File: config.mk
export PLATFORM = asap7
export DESIGN_NAME = microsequencer
export DESIGN_NICKNAME = d
export VERILOG_FILES = /design/src/rtl/microsequencer_pkg.sv /design/src/rtl/microsequencer_stack.sv /design/src/rtl/microsequencer.sv
export SDC_FILE = /design/constraint.sdc
export NUM_CORES = 1
export LEC_CHECK = 0
export BUFFER_PORTS_ARGS = -buffer_cell BUFx2_ASAP7_75t_R
export CAP_MARGIN = 40
export CORE_MARGIN = 2
export CORE_UTILIZATION = 40
export CORNER = BC
export CTS_CLUSTER_DIAMETER = 10
export DETAILED_ROUTE_END_ITERATION = 16
export GPL_TIMING_DRIVEN = 1
export PLACE_DENSITY = 0.56
export SLEW_MARGIN = 15
export SYNTH_ARGS = -nofsm -noshare
export SYNTH_HDL_FRONTEND = slang
export SYNTH_HIERARCHICAL = 1
export SYNTH_MINIMUM_KEEP_SIZE = 0
export SYNTH_SLANG_ARGS = --single-unit
File: constraint.sdc
# times in ps, capacitances in fF
create_clock -name clock -period 458 [get_ports clock]
set_input_delay 45.8 -clock clock [delete_from_list [all_inputs] [get_ports clock]]
set_output_delay 45.8 -clock clock [all_outputs]
set_load 0.5 [all_outputs]
File: src/rtl/microsequencer_pkg.sv
// microsequencer_pkg: op encodings shared by the sequencer RTL, the CPU
// microcode field decode and the microassembler tables.
package microsequencer_pkg;

  localparam int OP_W = 3;

  typedef enum logic [OP_W-1:0] {
    OP_NEXT  = 3'd0,  // upc + 1
    OP_JUMP  = 3'd1,  // din
    OP_CALL  = 3'd2,  // push upc + 1, go din
    OP_RET   = 3'd3,  // pop into upc
    OP_CJUMP = 3'd4,  // cond ? din : upc + 1
    OP_CCALL = 3'd5,  // cond ? CALL : NEXT
    OP_LDCTR = 3'd6,  // ctr <- din, upc + 1
    OP_LOOP  = 3'd7   // ctr != 0 ? (ctr - 1, go din) : upc + 1
  } op_e;

endpackage

File: src/rtl/microsequencer_stack.sv
// microsequencer_stack: parametrised LIFO holding subroutine return addresses.
//   clock, reset : rising-edge clock, async active-low reset (empties stack)
//   push, pop    : ignored when full / empty respectively; never both at once
//   din          : value pushed
//   top          : most recent entry ('0 when empty)
//   full, empty  : occupancy flags
//   depth        : entries currently held
module microsequencer_stack #(
  parameter int WIDTH = 12,
  parameter int DEPTH = 4
) (
  input  logic                         clock,
  input  logic                         reset,
  input  logic                         push,
  input  logic                         pop,
  input  logic [WIDTH-1:0]             din,
  output logic [WIDTH-1:0]             top,
  output logic                         full,
  output logic                         empty,
  output logic [$clog2(DEPTH+1)-1:0]   depth
);
  import microsequencer_pkg::*;

  localparam int DW = $clog2(DEPTH+1);

  logic [WIDTH-1:0] mem [DEPTH];
  logic             do_push, do_pop;

  assign full    = (depth == DW'(DEPTH));
  assign empty   = (depth == '0);
  assign do_push = push && !full;
  assign do_pop  = pop && !empty;

  always_ff @(posedge clock or negedge reset) begin
    if (!reset)       depth <= '0;
    else if (do_push) depth <= depth + DW'(1);
    else if (do_pop)  depth <= depth - DW'(1);
  end

  // Storage needs no reset: entries above depth are never read.
  // Slot selection by compare avoids indexing with an over-wide depth value.
  always_ff @(posedge clock) begin
    for (int i = 0; i < DEPTH; i++)
      if (do_push && depth == DW'(i)) mem[i] <= din;
  end

  always_comb begin
    top = '0;
    for (int i = 0; i < DEPTH; i++)
      if (depth == DW'(i + 1)) top = mem[i];
  end

endmodule

File: src/rtl/microsequencer.sv
// microsequencer: microprogram sequencer driving the CodeROM address.
//   clock, reset : rising-edge clock, async active-low reset
//   op, din, cond: operation, jump/call target or counter value, branch condition
//   stall        : hold all state, op ignored
//   address      : registered micro-PC
//   depth        : return-stack occupancy
//   ctr_zero     : loop counter is zero
//   overflow     : sticky, CALL attempted with full stack
//   underflow    : sticky, RET attempted with empty stack
module microsequencer #(
  parameter int ADDR_WIDTH    = 12,
  parameter int STACK_DEPTH   = 4,
  parameter int COUNTER_WIDTH = 8
) (
  input  logic                                 clock,
  input  logic                                 reset,
  input  logic [2:0]                           op,
  input  logic [ADDR_WIDTH-1:0]                din,
  input  logic                                 cond,
  input  logic                                 stall,
  output logic [ADDR_WIDTH-1:0]                address,
  output logic [$clog2(STACK_DEPTH+1)-1:0]     depth,
  output logic                                 ctr_zero,
  output logic                                 overflow,
  output logic                                 underflow
);
  import microsequencer_pkg::*;

  logic [ADDR_WIDTH-1:0]    upc, upc_inc, upc_nxt, stk_top;
  logic [COUNTER_WIDTH-1:0] ctr, ctr_nxt;
  logic                     push, pop, stk_full, stk_empty;
  logic                     ovf_set, unf_set;
  op_e                      op_sel;

  assign op_sel   = op_e'(op);
  assign upc_inc  = upc + ADDR_WIDTH'(1);  // wraps max -> 0, also for return addr
  assign address  = upc;
  assign ctr_zero = (ctr == '0);

  microsequencer_stack #(
    .WIDTH (ADDR_WIDTH),
    .DEPTH (STACK_DEPTH)
  ) u_stack (
    .clock (clock),
    .reset (reset),
    .push  (push),
    .pop   (pop),
    .din   (upc_inc),
    .top   (stk_top),
    .full  (stk_full),
    .empty (stk_empty),
    .depth (depth)
  );

  // Next-address mux. Stall forces hold: no push/pop, no flag or counter change.
  always_comb begin
    upc_nxt = upc;
    ctr_nxt = ctr;
    push    = 1'b0;
    pop     = 1'b0;
    ovf_set = 1'b0;
    unf_set = 1'b0;
    if (!stall) begin
      upc_nxt = upc_inc;
      unique case (op_sel)
        OP_NEXT: ;
        OP_JUMP: upc_nxt = din;
        OP_CALL: begin
          upc_nxt = din;
          if (stk_full) ovf_set = 1'b1;  // target still taken, return addr dropped
          else          push    = 1'b1;
        end
        OP_RET: begin
          if (stk_empty) unf_set = 1'b1;  // fall through to upc + 1
          else begin
            upc_nxt = stk_top;
            pop     = 1'b1;
          end
        end
        OP_CJUMP: if (cond) upc_nxt = din;
        OP_CCALL: begin
          if (cond) begin
            upc_nxt = din;
            if (stk_full) ovf_set = 1'b1;
            else          push    = 1'b1;
          end
        end
        OP_LDCTR: ctr_nxt = din[COUNTER_WIDTH-1:0];
        OP_LOOP: begin
          // At zero fall through without decrementing.
          if (ctr != '0) begin
            upc_nxt = din;
            ctr_nxt = ctr - COUNTER_WIDTH'(1);
          end
        end
        default: ;
      endcase
    end
  end

  always_ff @(posedge clock or negedge reset) begin
    if (!reset) begin
      upc       <= '0;
      ctr       <= '0;
      overflow  <= 1'b0;
      underflow <= 1'b0;
    end else begin
      upc       <= upc_nxt;
      ctr       <= ctr_nxt;
      overflow  <= overflow | ovf_set;
      underflow <= underflow | unf_set;
    end
  end

endmodule

== Word level (Yosys, flattened, before mapping) ==
Memory sizes are Yosys's and may differ from the RTL's.
Index checks and enable logic that the tools add are counted.

* RAM bits: 48
* Bits in registers: 25
* Output and inout port bits: 18
* Input port bits: 19
* Memories kept: 1

* Add/subtract/negate cells: 4
* Equal/unequal tests: 12
* Bitwise operators: 3
* Reduce and logical (&&, ||, !) cells: 19
* Muxes and demuxes: 43

{| class="wikitable"
|+ Memory list
! memory !! words !! width !! read ports !! clocked after memory_dff !! write ports !! line !! text
|-
| u_stack.mem || 4 || 12 || 4 || 0 || 1 || microsequencer_stack.sv:26 || <nowiki>logic [WIDTH-1:0] mem [DEPTH];</nowiki>
|}

{| class="wikitable"
|+ Operators by type and width
! cell !! number
|-
| two-way mux 12 bit || 10
|-
| case mux 12 bit (4 select lines) || 1
|-
| OR reduction 12 bit || 3
|-
| two-way mux 1 bit || 23
|-
| case mux 8 bit (2 select lines) || 1
|-
| equality test 3 bit, second input constant || 5
|-
| adder 12 x 1 -> 12 bit, second input constant || 1
|-
| equality test 3 x 2 -> 1 bit, second input constant || 4
|-
| zero test 8 bit || 1
|-
| two-way mux 8 bit || 1
|-
| nonzero test 8 bit || 1
|-
| subtractor 8 x 1 -> 8 bit, second input constant || 1
|-
| equality test 3 x 1 -> 1 bit, second input constant || 2
|-
| logical AND 1 bit || 6
|-
| two-way mux 2 bit || 3
|-
| two-way mux 3 bit || 2
|-
| case mux 1 bit (2 select lines) || 2
|-
| nonzero test 2 bit || 2
|-
| OR reduction 2 bit || 2
|-
| adder 3 x 1 -> 3 bit, second input constant || 1
|-
| zero test 3 bit || 1
|-
| AND reduction 3 bit || 1
|-
| subtractor 3 x 1 -> 3 bit, second input constant || 1
|-
| zero test 1 bit || 2
|-
| other kinds (3) || 4
|}

== Depth between registers and ports, before layout ==
Gate-level depths: netlist (run 1).

* Word-level depth: 13
* Gate-level depth with buffers: 11
* Mapped depth without buffers: 8

== Hierarchy ==
The synthesis (run 1) kept the hierarchy.

{| class="wikitable"
|+ By module, submodules not included
! module !! cells each !! times used !! area an instance (µm²)
|-
| microsequencer_stack || 264 || 1 || 35.094
|-
| microsequencer || 186 || 1 || 24.261
|}

== Worst setup path after synthesis (run 1) ==
No wires, ideal clock.

* Path type: in2reg
* Start: input port stall
* End: memory u_stack.mem[3][10]
* Arrival: 256.0 ps
* Path buffers: 4
* Setup slack: 186.9 ps
* Stages: 11
* Cell sequence: BUFx2 > BUFx2 > INVx1 > OAI21x1 > NOR2x1 > INVx1 > OR4x1 > BUFx6f > BUFx12f > NAND2x1 > OA21x2

* Cells in the longest elaborated chain, start to end: 9
* Elaborated cells between the ends (all ways): 25
* Classes of those cells: mux: 17; reduce/logical: 8

{| class="wikitable"
|+ Ends and longest elaborated chain
! item !! line !! text
|-
| from (decl) || microsequencer.sv:20 || <nowiki>input logic stall,</nowiki>
|-
| two-way mux 1 bit * || microsequencer.sv:63 || <nowiki>if (!stall) begin</nowiki>
|-
| net push || microsequencer.sv:31 || <nowiki>logic push, pop, stk_full, stk_empty;</nowiki>
|-
| logical AND 1 bit * || microsequencer_stack.sv:31 || <nowiki>assign do_push = push && !full;</nowiki>
|-
| logical AND 1 bit || microsequencer_stack.sv:44 || <nowiki>if (do_push && depth == DW'(i)) mem[i] <= din;</nowiki>
|-
| two-way mux 1 bit || microsequencer_stack.sv:44 ||
|-
| two-way mux 1 bit (not written as such) || microsequencer_stack.sv:44 ||
|-
| OR reduction 12 bit (no line) || - ||
|-
| two-way mux 2 bit (no line) / two-way mux 1 bit (equally long branches) (3 in a row) || - ||
|-
| to (decl) || microsequencer_stack.sv:26 ||
|}

Mark *: on every way through the listed nets, which the timed path passes. The rest lies on a longest branch.

== Worst setup path in the final report (run 1) ==
* Start: register u_stack.depth[2]
* End: memory u_stack.mem[3][4]

* Cells in the longest elaborated chain, start to end: 13
* Elaborated cells between the ends (all ways): 34
* Classes of those cells: eq/ne: 4; mux: 20; reduce/logical: 10

{| class="wikitable"
|+ Ends and longest elaborated chain
! item !! line !! text
|-
| from (decl) || microsequencer_stack.sv:20 || <nowiki>output logic [$clog2(DEPTH+1)-1:0] depth</nowiki>
|-
| from (signal assigned) || microsequencer_stack.sv:36 || <nowiki>else if (do_push) depth <= depth + DW'(1);</nowiki>
|-
| from (signal assigned) || microsequencer_stack.sv:37 || <nowiki>else if (do_pop) depth <= depth - DW'(1);</nowiki>
|-
| equality test 3 bit * || microsequencer_stack.sv:29 || <nowiki>assign full = (depth == DW'(DEPTH));</nowiki>
|-
| net stk_full || microsequencer.sv:31 ||
|-
| two-way mux 1 bit * || microsequencer.sv:70, microsequencer.sv:84 ||
|-
| two-way mux 1 bit || microsequencer.sv:82 || <nowiki>if (cond) begin</nowiki>
|-
| case mux 1 bit (2 select lines) * || microsequencer.sv:65 || <nowiki>unique case (op_sel)</nowiki>
|-
| two-way mux 1 bit * || microsequencer.sv:63 ||
|-
| net push || microsequencer.sv:31 ||
|-
| logical AND 1 bit * || microsequencer_stack.sv:31 ||
|-
| logical AND 1 bit || microsequencer_stack.sv:44 ||
|-
| two-way mux 1 bit || microsequencer_stack.sv:44 ||
|-
| two-way mux 1 bit (not written as such) || microsequencer_stack.sv:44 ||
|-
| OR reduction 12 bit (no line) || - ||
|-
| two-way mux 2 bit (no line) / two-way mux 1 bit (equally long branches) (3 in a row) || - ||
|}

Marks and branches as above.

==> impl_metrics.json, run 1 <==
{
  "ys_seq_area_share_pct": 39.5,
  "wl_m2_um": 535,
  "final.period_utilization_pct": 73.8,
  "wl_per_cell_um": 2.16,
  "drive_above_1_share_pct": 27.3,
  "vias": 4148,
  "detail-route-antenna-nets": 0,
  "cts_sinks": 73,
  "core_area_um2": 144,
  "status": "finished, final reports clean",
  "rsz0062_at_grt": "no",
  "synthTopCellsByCount": "AO21x1, DFFHQNx1, INVx1",
  "period_minus_slack_ps": 338,
  "initial_core_util_pct": 41.3,
  "reg2regPathDepth": 6,
  "criticalPathCategory": "reg2reg",
  "start_kind": "register",
  "hold_buffers": 0,
  "rr_endpoint": "u_stack/mem[3][4]",
  "ios": 37,
  "ys_seq_elements": 73,
  "crit_chain": "INVx2, AND3x1, NOR2x1, INVx1, OR4x1, OA21x2",
  "place_congestion": 0.536,
  "cts_buffers": 9,
  "grt_usage_pct": 5.91,
  "grt_max_degree": 26,
  "max_slew_margin_pct": 47.0,
  "cts_tree": "built",
  "p_per_area_nw_per_um2": 18500,
  "drt_iter0_markers": 85,
  "drt-total-wl_um": 1270,
  "critPathArrivalTime_ps": 377,
  "finalInstanceArea_um2": 64.0,
  "setup-tns-final_ps": 0,
  "cts_setup_buffers": 0,
  "critPathMaxFanout": 24,
  "clk_latency_ps": 47,
  "dieHeight_um": 16.2,
  "p_total_mw": 1.18,
  "diodes": 0,
  "wl_m3_um": 578,
  "die-area_um2": 262,
  "yosysTopAreaCell": "DFFHQNx1",
  "clockBufferDepth": 2,
  "placementRows": 44,
  "crit_path_end_kind": "register",
  "ys_warn_count": 33,
  "timing.critical_path.to": "u_stack/mem[3][4]",
  "place_hpwl_um": 929,
  "async_reset_ff_share_pct": 34.2,
  "synthDistinctLibCells": 39,
  "clockRootBuffer": "BUFx4",
  "drt-pass1-iter-count": 3,
  "maxCapViolations": 0,
  "gr-total-overflow": 0,
  "yosysMostFrequentCell": "AO21x1",
  "clock_skew_ps": 3.00,
  "wl_m4_um": 98,
  "whs_ps": 6.73,
  "finalHoldViolCount": 0,
  "nNetsFinal": 512,
  "port_buffers": 36,
  "netlist_top_cells_area": "DFFHQNx1, DFFASRHQNx1, AO21x1, NOR2x1, OA21x2",
  "clock.fmax_ghz": 2.96,
  "slew_viol_final": 0,
  "cts.clk_slew.worst_paths_ps": 18,
  "worstHoldPathType": "in2async",
  "timing.rr.start": "u_stack/depth[2]",
  "cp.required_ps": 497,
  "grt_pass1_vias": 3740,
  "grt_pass1_wl_um": 1970,
  "synth_top_area_share_pct": 23.6,
  "peakVddDrop_mv": 3.64,
  "slowest_delay_ps": 82,
  "htreeDepth": 3,
  "worstSetupStartpoint": "u_stack/depth[2]",
  "drc": 0,
  "syn_to_final_growth_pct": 7.89,
  "reg2reg_slack_ps": 120,
  "dpl-instance-area_um2": 62.2,
  "post_cts_resized": 0,
  "synth_area_um2": 59.4,
  "viasPerCell": 7.08,
  "die_w_um": 16.2,
  "synthFlopType": "DFFHQNx1",
  "p_leak_nw": 34.4,
  "syn_area_per_cell_um2": 0.132,
  "worst_pin_slew_ps": 170,
  "synth_cells": 450,
  "finalSetupViolCount": 0,
  "slowest_stage": "DFFASRHQNx1"
}
[layout by cell type, fill, tap and decap left out, types with 2 or more instances in the layout]
master | synthesis | layout
INVx2 | 2 | 2
OA211x2 | 2 | 2
AND4x1 | 6 | 6
XNOR2x2 | 6 | 6
OR4x1 | 5 | 5
OAI21x1 | 5 | 5
INVx1 | 44 | 45
BUFx2 | 8 | 37
TIEHIx1 | 2 | 25
AO32x1 | 14 | 14
AO21x1 | 66 | 66
OAI22x1 | 9 | 9
AO21x2 | 8 | 8
OR2x2 | 2 | 2
AND3x1 | 12 | 12
OA21x2 | 25 | 25
DFFASRHQNx1 | 25 | 25
AND2x2 | 28 | 28
AOI21x1 | 11 | 11
NOR2x1 | 43 | 43
BUFx4 | 0 | 9
BUFx8 | 0 | 2
DFFHQNx1 | 48 | 48
AO221x1 | 5 | 5
AO222x2 | 3 | 3
NAND2x1 | 23 | 23
BUFx3 | 7 | 2
AO22x1 | 5 | 5
XNOR2x1 | 2 | 2
OR3x1 | 12 | 12
[state kept, by name (all words and copies together), names as in the netlist]
name	cells
u_stack/mem	48
address	12
ctr	8
u_stack/depth	3
overflow	1
underflow	1
[worst min path at each step]
stage	from	to	slack (ps)	cells past startpoint
final	reset	underflow	7	1
after detailed placement	overflow	overflow	38	1
after global placement	overflow	overflow	38	1
after floorplan	reset	address[0]	29	0
after global routing	reset	underflow	6	1
after CTS	reset	underflow	7	1
[layer usage]
| metal | up-vias | part of all wire, % | global-route usage, % |
|---|---|---|---|
| M1 | 1606 | - | - |
| M2 | 2308 | 42 | 13.6 |
| M3 | 201 | 46 | 11.0 |
| M4 | 33 | 7.7 | 2.28 |
| M5 | 0 | 4.3 | 2.06 |
| M6 | 0 | 0 | 0 |
| M7 | - | 0 | 0 |
[power by group]
group          switching, mW  internal, mW  leakage [nW]
clock                 0.0829        0.0905          1.41
sequential            0.0861         0.410          10.0
combinational          0.239         0.275          22.9
[critical path: cells and delay by family (launching register included)]
kind | cells | cell delay (ps)
simple gates | 3 | 157
flops | 1 | 82
buf+inv | 2 | 48
compound gates | 1 | 32
[through the flow]
step,utilization [%],worst slack [ps],cells
global placement,43.3,131,570
CTS,44.6,127,586
finish,44.6,120,586
global route,44.6,104,586
detailed placement,43.3,126,570
floorplan,-,187,473
[cells by family (layout without fill, tap and decap cells)]
| group | Yosys count | count (layout) | synth area share [%] |
|---|---|---|---|
| XOR/XNOR | 9 | 9 | 2.48 |
| other | 2 | 25 | 0.147 |
| AND/OR/NAND/NOR | 135 | 135 | 20.5 |
| AO/OA/AOI/OAI | 155 | 155 | 27.8 |
| flip-flops | 73 | 73 | 39.5 |
| buffers and inverters | 76 | 101 | 9.58 |
[final cells by class]
cell class                 count  area [µm²]
multi-input combinational    299        30.1
clock inverter                 2       0.117
tap                           88        2.57
tie                           25        1.09
clock buffer                  14        1.69
sequential                    73        23.5
inverter                      47        2.19
fill                         739        79.7
timing repair buffer          38        2.80
No activity file was read; power rests on OpenSTA's default activity.
==> inputs of run 2 (changes only) <==
--- a/config.mk
+++ b/config.mk
@@ -5,6 +5,7 @@
 export SDC_FILE = /design/constraint.sdc
 export NUM_CORES = 1
 export LEC_CHECK = 0
+export ABC_AREA = 1
 export BUFFER_PORTS_ARGS = -buffer_cell BUFx2_ASAP7_75t_R
 export CAP_MARGIN = 40
 export CORE_MARGIN = 2
@@ -13,7 +14,7 @@
 export CTS_CLUSTER_DIAMETER = 10
 export DETAILED_ROUTE_END_ITERATION = 16
 export GPL_TIMING_DRIVEN = 1
-export PLACE_DENSITY = 0.56
+export PLACE_DENSITY = 0.58
 export SLEW_MARGIN = 15
 export SYNTH_ARGS = -nofsm -noshare
 export SYNTH_HDL_FRONTEND = slang
==> constraint.sdc (replaced) <==
# times in ps, capacitances in fF
create_clock -name clock -period 281 [get_ports clock]
set_input_delay 28.1 -clock clock [delete_from_list [all_inputs] [get_ports clock]]
set_output_delay 28.1 -clock clock [all_outputs]
set_load 0.5 [all_outputs]
==> run 2 against run 1 <==
  * Sequential share of layout area down 4.0 points
  * Worst hold slack worse by 6.4 ps
  * Via count up 3.6%
  * Utilization up 1.1 points
  * Synthesized cell count up 16%
  * Combinational power up 60%
  * Maximum frequency up 35%
  * Worst setup slack worse by 90 ps
  * Critical path type unchanged
  * Total power up 54%
  * Global-route usage down 0.28 points
  * Register-to-register slack worse by 90 ps
==> impl_metrics.json, run 2 <==
{
  "status": "finished, final reports clean",
  "clockRootBuffer": "BUFx4",
  "port_buffers": 36,
  "max_slew_margin_pct": 66.8,
  "yosysTopAreaCell": "DFFHQNx1",
  "htreeDepth": 3,
  "timing.rr.start": "u_stack/depth[0]",
  "reg2reg_slack_ps": 30,
  "yosysMostFrequentCell": "INVx1",
  "synth_area_um2": 65.4,
  "viasPerCell": 6.32,
  "place_congestion": 0.558,
  "syn_to_final_growth_pct": 10.0,
  "die_w_um": 16.8,
  "grt_max_degree": 26,
  "grt_pass1_vias": 4038,
  "ys_seq_area_share_pct": 35.9,
  "cts_sinks": 73,
  "cts.clk_slew.worst_paths_ps": 18,
  "peakVddDrop_mv": 5.15,
  "final_core_util_pct": 45.6,
  "slowest_stage": "DFFASRHQNx1",
  "final_cell_mix": "INVx1, NAND2x1, DFFHQNx1, BUFx2, NOR2x1",
  "regMostFlops": "u_stack/mem",
  "ios": 37,
  "post_cts_resized": 0,
  "grt_pass1_wl_um": 2040,
  "timing.critical_path.to": "u_stack/mem[1][1]",
  "finalSetupViolCount": 0,
  "start_kind": "register",
  "criticalPathCategory": "reg2reg",
  "crit_path_end_kind": "register",
  "placementRows": 46,
  "maxCapViolations": 0,
  "slowest_delay_ps": 59,
  "drc": 0,
  "drt-pass1-iter-count": 2,
  "initial_core_util_pct": 41.5,
  "clock_skew_ps": 3.19,
  "worst_pin_slew_ps": 106,
  "p_leak_nw": 39.3,
  "finalHoldViolCount": 0,
  "synth_top_area_share_pct": 21.4,
  "slew_viol_final": 0,
  "netlist_top_cells_area": "DFFHQNx1, DFFASRHQNx1, NAND2x1, OAI21x1, INVx1",
  "largest_register_ffs": 48,
  "critPathMaxFanout": 24,
  "period_minus_slack_ps": 251,
  "grt_usage_pct": 5.63,
  "syn_area_per_cell_um2": 0.125,
  "nNetsFinal": 603,
  "whs_ps": 0.337,
  "cp.required_ps": 325,
  "diodes": 0,
  "dp.cells": 655,
  "final_common_cell": "INVx1",
  "drive_above_1_share_pct": 23.1,
  "vias": 4299,
  "drt-total-wl_um": 1260,
  "clock.fmax_ghz": 3.98,
  "rr_endpoint": "u_stack/mem[1][1]",
  "fin_cells": 680,
  "worstSetupStartpoint": "u_stack/depth[0]",
  "core_area_um2": 158,
  "worstHoldPathType": "in2async",
  "cts_buffers": 9,
  "gr-total-overflow": 0,
  "cts_tree": "built",
  "synthTopCellsByCount": "INVx1, NAND2x1, DFFHQNx1",
  "ys_seq_elements": 73,
  "clockBufferDepth": 2,
  "ys_warn_count": 33,
  "wl_per_cell_um": 1.85,
  "detail-route-antenna-nets": 0,
  "synthFlopType": "DFFHQNx1",
  "synthDistinctLibCells": 33,
  "die-area_um2": 282,
  "final.period_utilization_pct": 89.4,
  "drt_iter0_markers": 37,
  "rsz0062_at_grt": "no",
  "place_hpwl_um": 929,
  "critPathArrivalTime_ps": 295,
  "dieHeight_um": 16.8,
  "p_per_area_nw_per_um2": 25400,
  "reg2regPathDepth": 8,
  "synth_cells": 523,
  "async_reset_ff_share_pct": 34.2,
  "crit_chain": "NAND2x2, NOR2x2, INVx1, AND3x1, BUFx3, NAND2x2, NAND2x1, OAI21x1",
  "setup-tns-final_ps": 0,
  "clk_latency_ps": 48,
  "path_common_cell": "NAND2x2"
}
run 2: cell families after synthesis:
group | share of synthesized area [%]
AND/OR/NAND/NOR | 24.4
AO/OA/AOI/OAI | 26.2
flip-flops | 35.9
other | 0.134
XOR/XNOR | 2.21
adder cells (fa/ha/maj) | 0.201
buffers and inverters | 10.9
run 2: final cells by class:
cell class | instances | area, µm²
tie | 25 | 1.09
clock inverter | 3 | 0.204
inverter | 105 | 4.71
timing repair buffer | 50 | 3.70
fill | 800 | 85.7
sequential | 73 | 23.5
multi-input combinational | 320 | 34.7
clock buffer | 12 | 1.33
tap | 92 | 2.68
run 2: worst min path at each step:
stage	slack, ps	cells after the start	start	to
4_1_cts	2	5	din[8]	address[8]
3_5_place_dp	43	1	ctr[2]	ctr[2]
6_report	0.3	2	reset	ctr[0]
5_1_grt	0.6	2	reset	ctr[2]
2_1_floorplan	11	0	reset	address[0]
3_3_place_gp	43	1	ctr[2]	ctr[2]
run 2: what timing repair did:
action                                 4_1_cts  5_1_grt
endpoints found under the hold margin       35        0
setup buffers                                0        0
hold buffers                                10        0
run 2: report_power, final:
part           total [mW]  internal, mW  switching, mW
combinational       0.823         0.330          0.493
clock               0.258         0.118          0.141
sequential          0.746         0.647         0.0990
total                1.83          1.10          0.732
run 2: critical path: cells and delay by family, from the launching register on:
family | cells | cell delay, ps
buf+inv | 2 | 36
flops | 1 | 59
compound gates | 1 | 11
simple gates | 5 | 127
run 2: metrics by stage:
| step | total power, mW | instance area [µm²] | setup WS, ps |
|---|---|---|---|
| global placement | 1.58 | 69.6 | 35.9 |
| CTS | 1.84 | 71.9 | 37.8 |
| detailed placement | 1.58 | 69.6 | 32.7 |
| finish | 1.83 | 71.9 | 29.9 |
| floorplan | 1.48 | 66.4 | 4.27 |
| global route | 1.90 | 71.9 | 21.8 |
run 2: routing by layer:
layer	up-vias	track usage [%]	routed length (µm)
M4	23	2.26	95
M3	160	10.5	584
M7	-	0	0
M6	0	0	0
M2	2384	13.4	556
M1	1732	-	-
M5	0	1.24	22
